File: src/rtl/ex_mem_wb_pipe_if.sv
// Signal bundle between the EX/MEM/WB bookkeeping block and the rest of the pipeline.
// The master drives the EX, ID and memory-ack inputs; the slave is the bookkeeping block.
interface ex_mem_wb_pipe_if #(
  parameter int ADDR_W = 5
);
  logic              valid_EX_i;
  logic [ADDR_W-1:0] RDaddr_EX_i;
  logic              RegWrite_EX_i;
  logic              MemRead_EX_i;
  logic              MemWrite_EX_i;
  logic              flush_i;
  logic              branch_ID_i;
  logic [ADDR_W-1:0] RS1addr_ID_i;
  logic [ADDR_W-1:0] RS2addr_ID_i;
  logic              mem_ack_i;
  logic              mem_req_o;
  logic [ADDR_W-1:0] RDaddr_EXMEM_o;
  logic              RegWrite_EXMEM_o;
  logic              MemRead_EXMEM_o;
  logic [ADDR_W-1:0] RDaddr_MEMWB_o;
  logic              RegWrite_MEMWB_o;
  logic              MemToReg_MEMWB_o;
  logic              mem_stall_o;
  logic              load_use_stall_o;
  logic              mem_err_o;

  modport master (
    output valid_EX_i, RDaddr_EX_i, RegWrite_EX_i, MemRead_EX_i, MemWrite_EX_i,
    output flush_i, branch_ID_i, RS1addr_ID_i, RS2addr_ID_i, mem_ack_i,
    input  mem_req_o, RDaddr_EXMEM_o, RegWrite_EXMEM_o, MemRead_EXMEM_o,
    input  RDaddr_MEMWB_o, RegWrite_MEMWB_o, MemToReg_MEMWB_o,
    input  mem_stall_o, load_use_stall_o, mem_err_o
  );

  modport slave (
    input  valid_EX_i, RDaddr_EX_i, RegWrite_EX_i, MemRead_EX_i, MemWrite_EX_i,
    input  flush_i, branch_ID_i, RS1addr_ID_i, RS2addr_ID_i, mem_ack_i,
    output mem_req_o, RDaddr_EXMEM_o, RegWrite_EXMEM_o, MemRead_EXMEM_o,
    output RDaddr_MEMWB_o, RegWrite_MEMWB_o, MemToReg_MEMWB_o,
    output mem_stall_o, load_use_stall_o, mem_err_o
  );
endinterface

File: src/rtl/ex_mem_wb_pipe.sv
// EX/MEM and MEM/WB control bookkeeping, data-memory handshake with wait timeout,
// and load-use hazard detection for branches resolved in ID.
module ex_mem_wb_pipe #(
  parameter int ADDR_W   = 5,
  parameter int MAX_WAIT = 16
) (
  input logic             clk_i,
  input logic             rst_i,
  ex_mem_wb_pipe_if.slave bus
);
  localparam int CNT_W = $clog2(MAX_WAIT + 1);

  typedef enum logic {S_IDLE, S_WAIT} state_e;

  state_e            state_q, state_d;
  logic [CNT_W-1:0]  cnt_q, cnt_d;

  logic              valid_exmem_q, valid_exmem_d;
  logic [ADDR_W-1:0] rd_exmem_q, rd_exmem_d;
  logic              regwrite_exmem_q, regwrite_exmem_d;
  logic              memread_exmem_q, memread_exmem_d;
  logic              memwrite_exmem_q, memwrite_exmem_d;

  logic [ADDR_W-1:0] rd_memwb_q, rd_memwb_d;
  logic              regwrite_memwb_q, regwrite_memwb_d;
  logic              memtoreg_memwb_q, memtoreg_memwb_d;

  logic memop, timeout, stall, ex_take;

  assign memop   = valid_exmem_q & (memread_exmem_q | memwrite_exmem_q);
  assign timeout = (state_q == S_WAIT) & (cnt_q == CNT_W'(MAX_WAIT - 1)) & ~bus.mem_ack_i;
  assign stall   = memop & ~bus.mem_ack_i & ~timeout;
  assign ex_take = bus.valid_EX_i & ~bus.flush_i;

  // cnt counts request cycles already spent on the current op, so the
  // abort lands exactly on the MAX_WAIT-th request cycle.
  always_comb begin
    state_d = state_q;
    cnt_d   = cnt_q;
    case (state_q)
      S_IDLE: begin
        if (memop & ~bus.mem_ack_i) begin
          state_d = S_WAIT;
          cnt_d   = cnt_q + CNT_W'(1);
        end
      end
      S_WAIT: begin
        if (bus.mem_ack_i | timeout) begin
          state_d = S_IDLE;
          cnt_d   = '0;
        end else begin
          cnt_d = cnt_q + CNT_W'(1);
        end
      end
      default: begin
        state_d = S_IDLE;
        cnt_d   = '0;
      end
    endcase
  end

  always_comb begin
    valid_exmem_d    = valid_exmem_q;
    rd_exmem_d       = rd_exmem_q;
    regwrite_exmem_d = regwrite_exmem_q;
    memread_exmem_d  = memread_exmem_q;
    memwrite_exmem_d = memwrite_exmem_q;
    rd_memwb_d       = '0;
    regwrite_memwb_d = 1'b0;
    memtoreg_memwb_d = 1'b0;
    if (!stall) begin
      valid_exmem_d    = ex_take;
      rd_exmem_d       = ex_take ? bus.RDaddr_EX_i : '0;
      regwrite_exmem_d = ex_take & bus.RegWrite_EX_i;
      memread_exmem_d  = ex_take & bus.MemRead_EX_i;
      memwrite_exmem_d = ex_take & bus.MemWrite_EX_i;
      rd_memwb_d       = rd_exmem_q;
      // An aborted access must not write back garbage.
      regwrite_memwb_d = regwrite_exmem_q & ~timeout;
      memtoreg_memwb_d = memread_exmem_q & ~timeout;
    end
  end

  always_ff @(posedge clk_i) begin
    if (rst_i) begin
      state_q          <= S_IDLE;
      cnt_q            <= '0;
      valid_exmem_q    <= 1'b0;
      rd_exmem_q       <= '0;
      regwrite_exmem_q <= 1'b0;
      memread_exmem_q  <= 1'b0;
      memwrite_exmem_q <= 1'b0;
      rd_memwb_q       <= '0;
      regwrite_memwb_q <= 1'b0;
      memtoreg_memwb_q <= 1'b0;
    end else begin
      state_q          <= state_d;
      cnt_q            <= cnt_d;
      valid_exmem_q    <= valid_exmem_d;
      rd_exmem_q       <= rd_exmem_d;
      regwrite_exmem_q <= regwrite_exmem_d;
      memread_exmem_q  <= memread_exmem_d;
      memwrite_exmem_q <= memwrite_exmem_d;
      rd_memwb_q       <= rd_memwb_d;
      regwrite_memwb_q <= regwrite_memwb_d;
      memtoreg_memwb_q <= memtoreg_memwb_d;
    end
  end

  assign bus.mem_req_o        = memop;
  assign bus.mem_err_o        = timeout;
  assign bus.mem_stall_o      = stall;
  assign bus.RDaddr_EXMEM_o   = rd_exmem_q;
  assign bus.RegWrite_EXMEM_o = regwrite_exmem_q;
  assign bus.MemRead_EXMEM_o  = memread_exmem_q;
  assign bus.RDaddr_MEMWB_o   = rd_memwb_q;
  assign bus.RegWrite_MEMWB_o = regwrite_memwb_q;
  assign bus.MemToReg_MEMWB_o = memtoreg_memwb_q;
  assign bus.load_use_stall_o = bus.branch_ID_i & regwrite_exmem_q & memread_exmem_q &
                                (rd_exmem_q != '0) &
                                ((rd_exmem_q == bus.RS1addr_ID_i) | (rd_exmem_q == bus.RS2addr_ID_i));
endmodule

File: src/flat_wrapper.sv
// flat-port wrapper written by rule: the top's interface ports become plain ports
module ex_mem_wb_pipe_flat 
#(
  parameter int ADDR_W   = 5,
  parameter int MAX_WAIT = 16
)
  (clk_i, rst_i, bus_valid_EX_i, bus_RDaddr_EX_i, bus_RegWrite_EX_i, bus_MemRead_EX_i, bus_MemWrite_EX_i, bus_flush_i, bus_branch_ID_i, bus_RS1addr_ID_i, bus_RS2addr_ID_i, bus_mem_ack_i, bus_mem_req_o, bus_RDaddr_EXMEM_o, bus_RegWrite_EXMEM_o, bus_MemRead_EXMEM_o, bus_RDaddr_MEMWB_o, bus_RegWrite_MEMWB_o, bus_MemToReg_MEMWB_o, bus_mem_stall_o, bus_load_use_stall_o, bus_mem_err_o);
  ex_mem_wb_pipe_if #(.ADDR_W(ADDR_W)) bus_i ();
  input logic clk_i;
  input logic rst_i;
  input wire logic [$bits(bus_i.valid_EX_i)-1:0] bus_valid_EX_i;
  input wire logic [$bits(bus_i.RDaddr_EX_i)-1:0] bus_RDaddr_EX_i;
  input wire logic [$bits(bus_i.RegWrite_EX_i)-1:0] bus_RegWrite_EX_i;
  input wire logic [$bits(bus_i.MemRead_EX_i)-1:0] bus_MemRead_EX_i;
  input wire logic [$bits(bus_i.MemWrite_EX_i)-1:0] bus_MemWrite_EX_i;
  input wire logic [$bits(bus_i.flush_i)-1:0] bus_flush_i;
  input wire logic [$bits(bus_i.branch_ID_i)-1:0] bus_branch_ID_i;
  input wire logic [$bits(bus_i.RS1addr_ID_i)-1:0] bus_RS1addr_ID_i;
  input wire logic [$bits(bus_i.RS2addr_ID_i)-1:0] bus_RS2addr_ID_i;
  input wire logic [$bits(bus_i.mem_ack_i)-1:0] bus_mem_ack_i;
  output wire logic [$bits(bus_i.mem_req_o)-1:0] bus_mem_req_o;
  output wire logic [$bits(bus_i.RDaddr_EXMEM_o)-1:0] bus_RDaddr_EXMEM_o;
  output wire logic [$bits(bus_i.RegWrite_EXMEM_o)-1:0] bus_RegWrite_EXMEM_o;
  output wire logic [$bits(bus_i.MemRead_EXMEM_o)-1:0] bus_MemRead_EXMEM_o;
  output wire logic [$bits(bus_i.RDaddr_MEMWB_o)-1:0] bus_RDaddr_MEMWB_o;
  output wire logic [$bits(bus_i.RegWrite_MEMWB_o)-1:0] bus_RegWrite_MEMWB_o;
  output wire logic [$bits(bus_i.MemToReg_MEMWB_o)-1:0] bus_MemToReg_MEMWB_o;
  output wire logic [$bits(bus_i.mem_stall_o)-1:0] bus_mem_stall_o;
  output wire logic [$bits(bus_i.load_use_stall_o)-1:0] bus_load_use_stall_o;
  output wire logic [$bits(bus_i.mem_err_o)-1:0] bus_mem_err_o;
  assign bus_i.valid_EX_i = bus_valid_EX_i;
  assign bus_i.RDaddr_EX_i = bus_RDaddr_EX_i;
  assign bus_i.RegWrite_EX_i = bus_RegWrite_EX_i;
  assign bus_i.MemRead_EX_i = bus_MemRead_EX_i;
  assign bus_i.MemWrite_EX_i = bus_MemWrite_EX_i;
  assign bus_i.flush_i = bus_flush_i;
  assign bus_i.branch_ID_i = bus_branch_ID_i;
  assign bus_i.RS1addr_ID_i = bus_RS1addr_ID_i;
  assign bus_i.RS2addr_ID_i = bus_RS2addr_ID_i;
  assign bus_i.mem_ack_i = bus_mem_ack_i;
  assign bus_mem_req_o = bus_i.mem_req_o;
  assign bus_RDaddr_EXMEM_o = bus_i.RDaddr_EXMEM_o;
  assign bus_RegWrite_EXMEM_o = bus_i.RegWrite_EXMEM_o;
  assign bus_MemRead_EXMEM_o = bus_i.MemRead_EXMEM_o;
  assign bus_RDaddr_MEMWB_o = bus_i.RDaddr_MEMWB_o;
  assign bus_RegWrite_MEMWB_o = bus_i.RegWrite_MEMWB_o;
  assign bus_MemToReg_MEMWB_o = bus_i.MemToReg_MEMWB_o;
  assign bus_mem_stall_o = bus_i.mem_stall_o;
  assign bus_load_use_stall_o = bus_i.load_use_stall_o;
  assign bus_mem_err_o = bus_i.mem_err_o;
  ex_mem_wb_pipe #(.ADDR_W(ADDR_W), .MAX_WAIT(MAX_WAIT)) u_core (.clk_i(clk_i), .rst_i(rst_i), .bus(bus_i));
endmodule
File: config.mk
export PLATFORM = asap7
export DESIGN_NAME = ex_mem_wb_pipe_flat
export DESIGN_NICKNAME = d
export VERILOG_FILES = /design/src/rtl/ex_mem_wb_pipe_if.sv /design/src/rtl/ex_mem_wb_pipe.sv /design/src/flat_wrapper.sv
export SDC_FILE = /design/constraint.sdc
export NUM_CORES = 1
export LEC_CHECK = 0
export CAP_MARGIN = 25
export CELL_PAD_IN_SITES_DETAIL_PLACEMENT = 1
export CELL_PAD_IN_SITES_GLOBAL_PLACEMENT = 1
export CORE_MARGIN = 1
export CORE_UTILIZATION = 50
export CORNER = TC
export CTS_BUF_LIST = BUFx8_ASAP7_75t_R
export DETAILED_ROUTE_END_ITERATION = 10
export DONT_BUFFER_PORTS = 1
export PLACE_DENSITY = 0.89
export SLEW_MARGIN = 30
export SYNTH_ARGS = -nofsm -noshare
export SYNTH_HDL_FRONTEND = slang
export SYNTH_SLANG_ARGS = --single-unit
File: constraint.sdc
# times in ps, capacitances in fF
create_clock -name clk_i -period 760 [get_ports clk_i]
set_input_delay 76 -clock clk_i [delete_from_list [all_inputs] [get_ports clk_i]]
set_output_delay 76 -clock clk_i [all_outputs]
set_load 0.5 [all_outputs]
==> results of run 1 <==
[layout by cell type, fill, tap and decap left out, types with 2 or more instances in the layout]
cell	count
OR3x1	2
AND2x2	4
AO21x1	3
NAND2x1	2
XNOR2x2	11
DFFHQNx1	22
AND3x1	2
OA21x2	3
INVx1	26
AND4x1	16
NOR3x1	2
NOR2x1	10
OA31x2	2
BUFx8	3
OR5x1	2
AO32x1	2
OR4x1	2
AO21x2	8
AOI21x1	2
[flip-flops by register name, indices dropped and copies added, names as in the netlist]
| register | count |
|---|---|
| u_core.state_q | 1 |
| u_core.valid_exmem_q | 1 |
| u_core.bus.RegWrite_MEMWB_o | 1 |
| u_core.bus.RDaddr_EXMEM_o | 5 |
| u_core.bus.RegWrite_EXMEM_o | 1 |
| u_core.bus.MemRead_EXMEM_o | 1 |
| u_core.bus.MemToReg_MEMWB_o | 1 |
| u_core.memwrite_exmem_q | 1 |
| u_core.bus.RDaddr_MEMWB_o | 5 |
| u_core.cnt_q | 5 |
[report_power, final]
group | switching [uW] | internal [uW] | total [uW]
sequential | 0.694 | 35.1 | 35.8
combinational | 2.18 | 2.85 | 5.04
clock | 10.1 | 13.5 | 23.6
[metrics by stage]
step                        util  instances  power [uW]  hold slack [ps]
after detailed placement  0.5428        170       42.03            56.89
final                     0.5586        173       64.51            22.79
after global routing      0.5586        173       65.60            23.01
after CTS                 0.5586        173       64.72            23.20
after floorplan                -        133       41.95            55.01
after global placement    0.5428        170       41.90            56.77
[logic make-up after synthesis]
kind of cell,count (synthesis)
xor gates and xnor gates,12
AOI/OAI and AO/OA,23
DFF,22
and+or+nand+nor,45
buffers and inverters,31
[per-layer routing]
metal | routed length (um) | part of all wire | vias to the layer above | global-route usage
M7 | 0 | 0 | - | 0
M3 | 137 | 0.44 | 60 | 0.1229
M5 | 25 | 0.080 | 0 | 0.03170
M4 | 41 | 0.13 | 23 | 0.04236
M6 | 0 | 0 | 0 | 0
M2 | 109 | 0.35 | 561 | 0.1226
M1 | - | - | 446 | -
[worst register-to-register path: cells and delay by family (launching register included)]
family / cells / stage delay (ps)
compound gates: 1 / 62
flops: 1 / 70
simple gates: 3 / 152
[final timing paths]
path,endpoint,slack [ps]
max reg2reg,u_core.bus.MemToReg_MEMWB_o,463
max,bus_mem_stall_o,375
min reg2reg,u_core.bus.RegWrite_MEMWB_o,56
min,u_core.valid_exmem_q,23
[cell type report]
cell class	instances	area, um2
inverter	26	1.137
tap	42	1.225
fill	232	14.59
clock buffer	3	0.5249
multi-input combinational	80	9.171
sequential	22	6.415
==> metrics.csv, run 1 <==
metric,value,unit
avgSynthCellArea,0.1291,um2
arrival,309,ps
chipWidth,7.860,um
clock_latency,45,ps
port_buffers,0,
yosys-top-cells-count,"INVx1, DFFHQNx1, AND4x1, XNOR2x2, NOR2x1",
worst_slack,375.1,ps
max_slew_margin,0.5167,
cts-root-buf,BUFx8,
leakagePower,0.01503,uW
dp_hpwl,260,um
n_antenna_cell,0,
synth_xor_area_frac,0.1121,
grt.overflow.total,0,
rsz0062_at_grt,false,
ys.flop_type,DFFHQNx1,
grt_pass1_wl,497,um
cp_max_fo,11,
maxCapViolCount,0,
gp_congestion,0.4994,
final.setup.tns,0,ps
cts_hold_buf,0,
ys_ff_latch,22,
fp.coreArea,33.07,um2
async_flop_share,0,
clkTransAtPathRegs,16,ps
critPathTopFamily,simple AND/OR/NAND/NOR gates,
min_period_over_period,0.5064,
cp_slowest_stage_delay,79,ps
fin_area,18.47,um2
ys_top_cells_by_area,"DFFHQNx1, XNOR2x2, AND4x1",
synth_top_area_cell,DFFHQNx1,
cp-end-kind,primary output,
netlist_area,17.18,um2
place_ws,423.4,ps
ys_types,28,
synth_comb_area_leader,simple AND/OR/NAND/NOR gates,
cts_setup_buffers,0,
grt_usage,0.06437,
cts_tree,built,
finalMaxSlewViolations,0,
die_h,7.860,um
grt_start_max_net_pins,20,
fin_nets,157,
synth_most_common_cell,INVx1,
max_freq,2.598,GHz
synthesis.nets,157,
timing_worst_setup_path_type,flop to primary output,
layout-drive-gt1-share,0.2672,
startpoint_type,flop,
htreeDepth,1,
grt_pass1_vias,1126,
r2r_cells,4,
place_area,17.95,um2
min_period,384.9,ps
drcViolationCount,0,
status,completed,
synth-adder-area-share,0,
drt_iter0_markers,4,
hold_violations,0,
finalSetupViolCount,0,
whs_path_depth,1,
cts_buffers,3,
min_path_type,primary input to flop,
drt_wl_total,314,um
critical_path.slowest_cell,OR4x1,
syn_to_final_growth,7.557,%
synth_top_area_frac,0.3735,
powerDensity,3492,nW/um2
cp.required,684,ps
syn_inst,133,
route.vias.total,1090,
yosysWarnings,1,
path_buf_inv,1,
postRouteAntennaNets,0,
num_io_pins,42,
hold_start,rst_i,
clock_skew,1.945,ps
cts_resized,0,
ys_seq_area_frac,0.3735,
cp.depth,4,
synth-compound-area-share,0.1570,
worst_pin_slew,154.7,ps
yosys.area_share.simple,0.2649,
initial_utilization,0.5194,
dieArea,61.78,um2
ir_drop,0.001906,V
path_cells,OR3x1 -> OR4x1 -> NAND2x2 -> INVx1,
clk_path_buf_depth,2,
startpoint,u_core.cnt_q[0],
dr.pass1.iters,3,
num_rows,21,
vias_per_cell,6.301,
cts.sinks,22,
routedWlPerCell,1.815,um
reg2reg_from,u_core.cnt_q[0],
Note: power is estimated with default switching activity, not from simulation.
==> run 2: changes to the inputs <==
- CORE_UTILIZATION: 50 -> 44
- PLACE_DENSITY: 0.89 -> 0.83
- clock period: 760 -> 320 ps (I/O delays scaled with it)
==> metrics.csv, run 2 (same netlist as run 1, synthesis figures left out) <==
metric,value,unit
status,completed,
initial_utilization,0.4656,
port_buffers,0,
num_io_pins,42,
cts_buffers,3,
grt_start_max_net_pins,20,
route.vias.total,1137,
drt_wl_total,339,um
final_cell_mix,"INVx1, DFFHQNx1, AND4x1",
path_buf_inv,1,
arrival,274,ps
grt_pass1_vias,1176,
drcViolationCount,0,
p_comb_frac,0.082,
grt_pass1_wl,536,um
cp-end-kind,primary output,
dp_cells,174,
die_h,8.247,um
rsz0062_at_grt,false,
gp_congestion,0.5018,
fillers,261,
leakagePower,0.01624,uW
clock_latency,45,ps
power.share.sequential,0.553,
postRouteAntennaNets,0,
cp_max_fo,6,
ir_drop,0.002231,V
maxCapViolCount,0,
sw_frac_of_total,0.2041,
worst_pin_slew,123.6,ps
final.setup.tns,0,ps
min_period_over_period,0.9555,
clk_path_buf_depth,2,
wl_m4,42,um
reg2reg_from,u_core.cnt_q[0],
cp.required,288,ps
syn_to_final_growth,11.29,%
max_slew_margin,0.6138,
startpoint,u_core.cnt_q[0],
clock_skew,2.270,ps
grt.overflow.total,0,
dieArea,68.01,um2
fp.coreArea,36.89,um2
cts_tree,built,
hold_violations,0,
clkTransAtPathRegs,16,ps
hold_start,bus_mem_ack_i,
htreeDepth,1,
num_rows,22,
fin_nets,164,
chipWidth,8.247,um
min_period,305.8,ps
startpoint_type,flop,
finalNonFillerCells,182,
p_int,122.6,uW
wl_m3,144,um
dp_hpwl,261.1,um
layout-drive-gt1-share,0.3043,
vias_per_cell,6.247,
cp_slowest_stage_delay,70,ps
finalSetupViolCount,0,
clkPwrFrac,0.365,
routedWlPerCell,1.863,um
dr.pass1.iters,2,
cts.sinks,22,
grt_usage,0.06392,
layout_commonest_cell,INVx1,
min_path_type,primary input to flop,
wl_m2,125,um
drt_iter0_markers,20,
path_cells,OR3x1 -> OR4x1 -> NAND2x2 -> INVx1,
timing_worst_setup_path_type,flop to primary output,
max_freq,3.270,GHz
powerDensity,8060,nW/um2
cts-root-buf,BUFx8,
critical_path.slowest_cell,DFFHQNx1,
finalMaxSlewViolations,0,
switchingPower,31.45,uW
n_antenna_cell,0,
critPathTopFamily,simple AND/OR/NAND/NOR gates,
==> run 2: final timing paths <==
path / to / slack, ps / cells past startpoint
max: bus_mem_stall_o / 14 / 4
min: u_core.bus.RegWrite_MEMWB_o / 0.6 / 2
max reg2reg: u_core.bus.RegWrite_EXMEM_o / 46 / 5
min reg2reg: u_core.bus.RegWrite_MEMWB_o / 57 / 1
==> run 2: timing repair <==
action	4_1_cts	5_1_grt
hold buffers	2	0
gates resized for setup	0	0
setup endpoints to repair	0	1
hold endpoints to repair	2	0
setup buffers	0	3
==> run 2: stage by stage <==
stage,power [uW],area (um2),worst slack [ps],util,hold slack (ps)
3_5_place_dp,99.85,18.18,42.56,0.4929,27.73
5_1_grt,158.3,19.11,7.048,0.5182,1.480
6_report,154.1,19.11,14.23,0.5182,0.5960
3_3_place_gp,99.55,18.18,46.05,0.4929,27.38
2_1_floorplan,99.60,17.18,69.94,-,26.71
4_1_cts,155.7,18.85,6.463,0.5111,0.5649
==> run 2: power by group through the flow <==
| stage | clock network (uW) | logic [uW] | registers, uW |
|---|---|---|---|
| after detailed placement | 0 | 12.1 | 87.8 |
| after CTS | 57.9 | 12.6 | 85.2 |
| after global placement | 0 | 11.8 | 87.7 |
| after floorplan | 0 | 12.1 | 87.5 |
| final | 56.3 | 12.6 | 85.1 |
| after global routing | 59.9 | 13.3 | 85.1 |
==> run 2: layout make-up <==
cell class | instances | area [um2] | area share
multi-input combinational | 80 | 9.171 | 0.4798
sequential | 22 | 6.415 | 0.3356
tap | 44 | 1.283 | 0.06712
timing repair buffer | 7 | 0.5832 | 0.03051
inverter | 26 | 1.137 | 0.05950
clock buffer | 3 | 0.5249 | 0.02746
==> run 2: per-layer routing <==
metal	share of wire	global-route usage	vias to the layer above
M2	0.37	0.1249	579
M4	0.12	0.03870	25
M6	0	0	0
M3	0.42	0.1137	73
M5	0.074	0.04059	0
M1	-	-	460
M7	0	0	-
==> run 3: changes to the inputs <==
- ABC_AREA: unset -> 1
- PLACE_DENSITY: 0.83 -> 0.84
- clock period: 320 -> 272 ps (I/O delays scaled with it)
==> metrics.csv, run 3 <==
metric,value,unit
rsz0062_at_grt,false,
synth_top_area_frac,0.3459,
cp_slowest_stage_delay,68,ps
cp.depth,4,
startpoint,u_core.cnt_q[1],
port_buffers,0,
setup.worst_path.end,bus_mem_stall_o,
leakagePower,0.01619,uW
fillers,275,
path_buf_inv,0,
drt_wl_total,325,um
netlist_area,18.55,um2
avgSynthCellArea,0.1245,um2
dr.pass1.iters,2,
cp-end-kind,primary output,
maxCapViolCount,0,
die_h,8.492,um
clkTransAtPathRegs,16,ps
regArea,6.415,um2
syn_inst,149,
finalMaxSlewViolations,0,
synth_most_common_cell,INVx1,
drt_iter0_markers,2,
worst_pin_slew,109.4,ps
min_path_type,primary input to flop,
cts_setup_buffers,0,
final.setup.tns,0,ps
initial_utilization,0.4648,
finalSetupViolCount,0,
drcViolationCount,0,
vias_per_cell,5.688,
whs_path_depth,3,
cts_tree,built,
gp_congestion,0.5075,
grt_start_max_net_pins,14,
status,completed,
p_comb_frac,0.100,
fp.coreArea,39.91,um2
cts.sinks,22,
cp.required,245,ps
critical_path.slowest_cell,DFFHQNx1,
synthesis.nets,173,
cts_buffers,3,
syn_to_final_growth,11.01,%
yosys-top-cells-count,"INVx1, DFFHQNx1, NAND2x1, NOR2x1, AOI21x1",
finalNonFillerCells,199,
clock_latency,45,ps
r2r_cells,5,
dieArea,72.11,um2
layout-drive-gt1-share,0.1830,
fin_nets,178,
switchingPower,42.34,uW
dp_hpwl,273.2,um
htreeDepth,1,
chipWidth,8.492,um
ys_ff_latch,22,
cp_max_fo,5,
power.share.sequential,0.528,
ys_seq_area_frac,0.3459,
ys_types,19,
grt_pass1_wl,535,um
grt_usage,0.06045,
ir_drop,0.003070,V
reg2reg_from,u_core.state_q,
n_antenna_cell,0,
max_slew_margin,0.6580,
rrSetupSlack,22,ps
p_int,146.0,uW
ys.flop_type,DFFHQNx1,
final_cell_mix,"INVx1, DFFHQNx1, NAND2x1",
arrival,228,ps
fin_util,0.5159,
timing_worst_setup_path_type,flop to primary output,
dp_cells,192,
powerDensity,9150,nW/um2
rr_endpoint,u_core.bus.RDaddr_MEMWB_o[1],
hold_violations,0,
postRouteAntennaNets,0,
synth_top_area_cell,DFFHQNx1,
layout_commonest_cell,INVx1,
clk_path_buf_depth,2,
num_rows,23,
max_freq,3.922,GHz
critPathTopFamily,simple AND/OR/NAND/NOR gates,
async_flop_share,0,
route.vias.total,1132,
multi_input_area,10.92,um2
cts-root-buf,BUFx8,
grt_pass1_vias,1189,
clkPwrFrac,0.372,
sw_frac_of_total,0.2248,
num_io_pins,42,
min_period_over_period,0.9375,
yosysWarnings,1,
whs,3.779,ps
min_period,255.0,ps
finalPower,188.4,uW
startpoint_type,flop,
clock_skew,1.873,ps
grt.overflow.total,0,
routedWlPerCell,1.633,um
ys_top_cells_by_area,"DFFHQNx1, AOI21x1, NAND2x1",
path_cells,NOR2x2 -> NAND2x1 -> NOR2x1 -> AOI21x1,
## run 3: changes by cell type after synthesis, moves of 5 or more
cell,change
OAI21x1,+6
AOI21x1,+15
AO21x2,-8
AND4x1,-16
NAND2x1,+18
AND3x1,+7
XOR2x2,+5
NOR2x1,+9
## run 3: logic make-up after synthesis
group,after synthesis,synth area share
and+or+nand+nor,58,0.2925
buffers and inverters,28,0.07469
AOI/OAI and AO/OA,27,0.1659
DFF,22,0.3459
xor gates and xnor gates,14,0.1211
## run 3: per-stage QoR
stage / worst slack [ps] / instance area [um2]
2_1_floorplan: 32.97 / 18.55
3_3_place_gp: 21.48 / 19.67
3_5_place_dp: 15.98 / 19.67
4_1_cts: 10.03 / 20.46
5_1_grt: 4.294 / 20.59
6_report: 17.00 / 20.59
## run 3: routing by layer
metal  vias up  global-route usage  routed length, um
M7           -                   0                  0
M6           0                   0                  0
M5           0             0.03000                 23
M4          22             0.03097                 34
M3          64              0.1197                151
M2         575              0.1161                115
M1         471                   -                  -
## run 3: how the worst min path moves through the flow
| stage | startpoint | end | slack (ps) |
|---|---|---|---|
| 2_1_floorplan | rst_i | u_core.bus.RDaddr_EXMEM_o[0] | 46 |
| 3_3_place_gp | rst_i | u_core.cnt_q[3] | 24 |
| 3_5_place_dp | rst_i | u_core.bus.MemRead_EXMEM_o | 24 |
| 4_1_cts | rst_i | u_core.cnt_q[0] | 0.006 |
| 5_1_grt | bus_RDaddr_EX_i[3] | u_core.bus.RDaddr_EXMEM_o[3] | 5 |
| 6_report | bus_MemRead_EX_i | u_core.bus.MemRead_EXMEM_o | 4 |
## run 3: power by group through the flow
| stage | clock network (uW) | logic (uW) | registers, uW |
|---|---|---|---|
| 6_report | 70.1 | 18.8 | 99.5 |
| 4_1_cts | 70.7 | 18.7 | 99.6 |
| 5_1_grt | 73.6 | 19.8 | 99.5 |
| 3_3_place_gp | 0 | 16.6 | 103 |
| 2_1_floorplan | 0 | 18.1 | 103 |
| 3_5_place_dp | 0 | 16.9 | 103 |
## run 3: what timing repair did
| action | 4_1_cts | 5_1_grt |
|---|---|---|
| hold endpoints to repair | 13 | 2 |
| cloned | 1 | 0 |
| pin swaps | 1 | 1 |
| gates resized for setup | 0 | 1 |
| endpoints found under the setup margin | 1 | 1 |
| hold buffers | 1 | 1 |
## run 3: area by class of cell
cell class / instances / share of cell area
timing repair buffer: 3 / 0.01133
clock buffer: 3 / 0.02550
sequential: 22 / 0.3116
inverter: 24 / 0.05241
multi-input combinational: 100 / 0.5305
clock inverter: 1 / 0.003541
tap: 46 / 0.06516
## run 3: worst register-to-register path, stage by stage (launching register included)
cell and delay, ps:
DFFHQNx1 59, NOR2x1 32, INVx1 29, OAI21x1 60, NAND2x2 40, NOR2x1 18
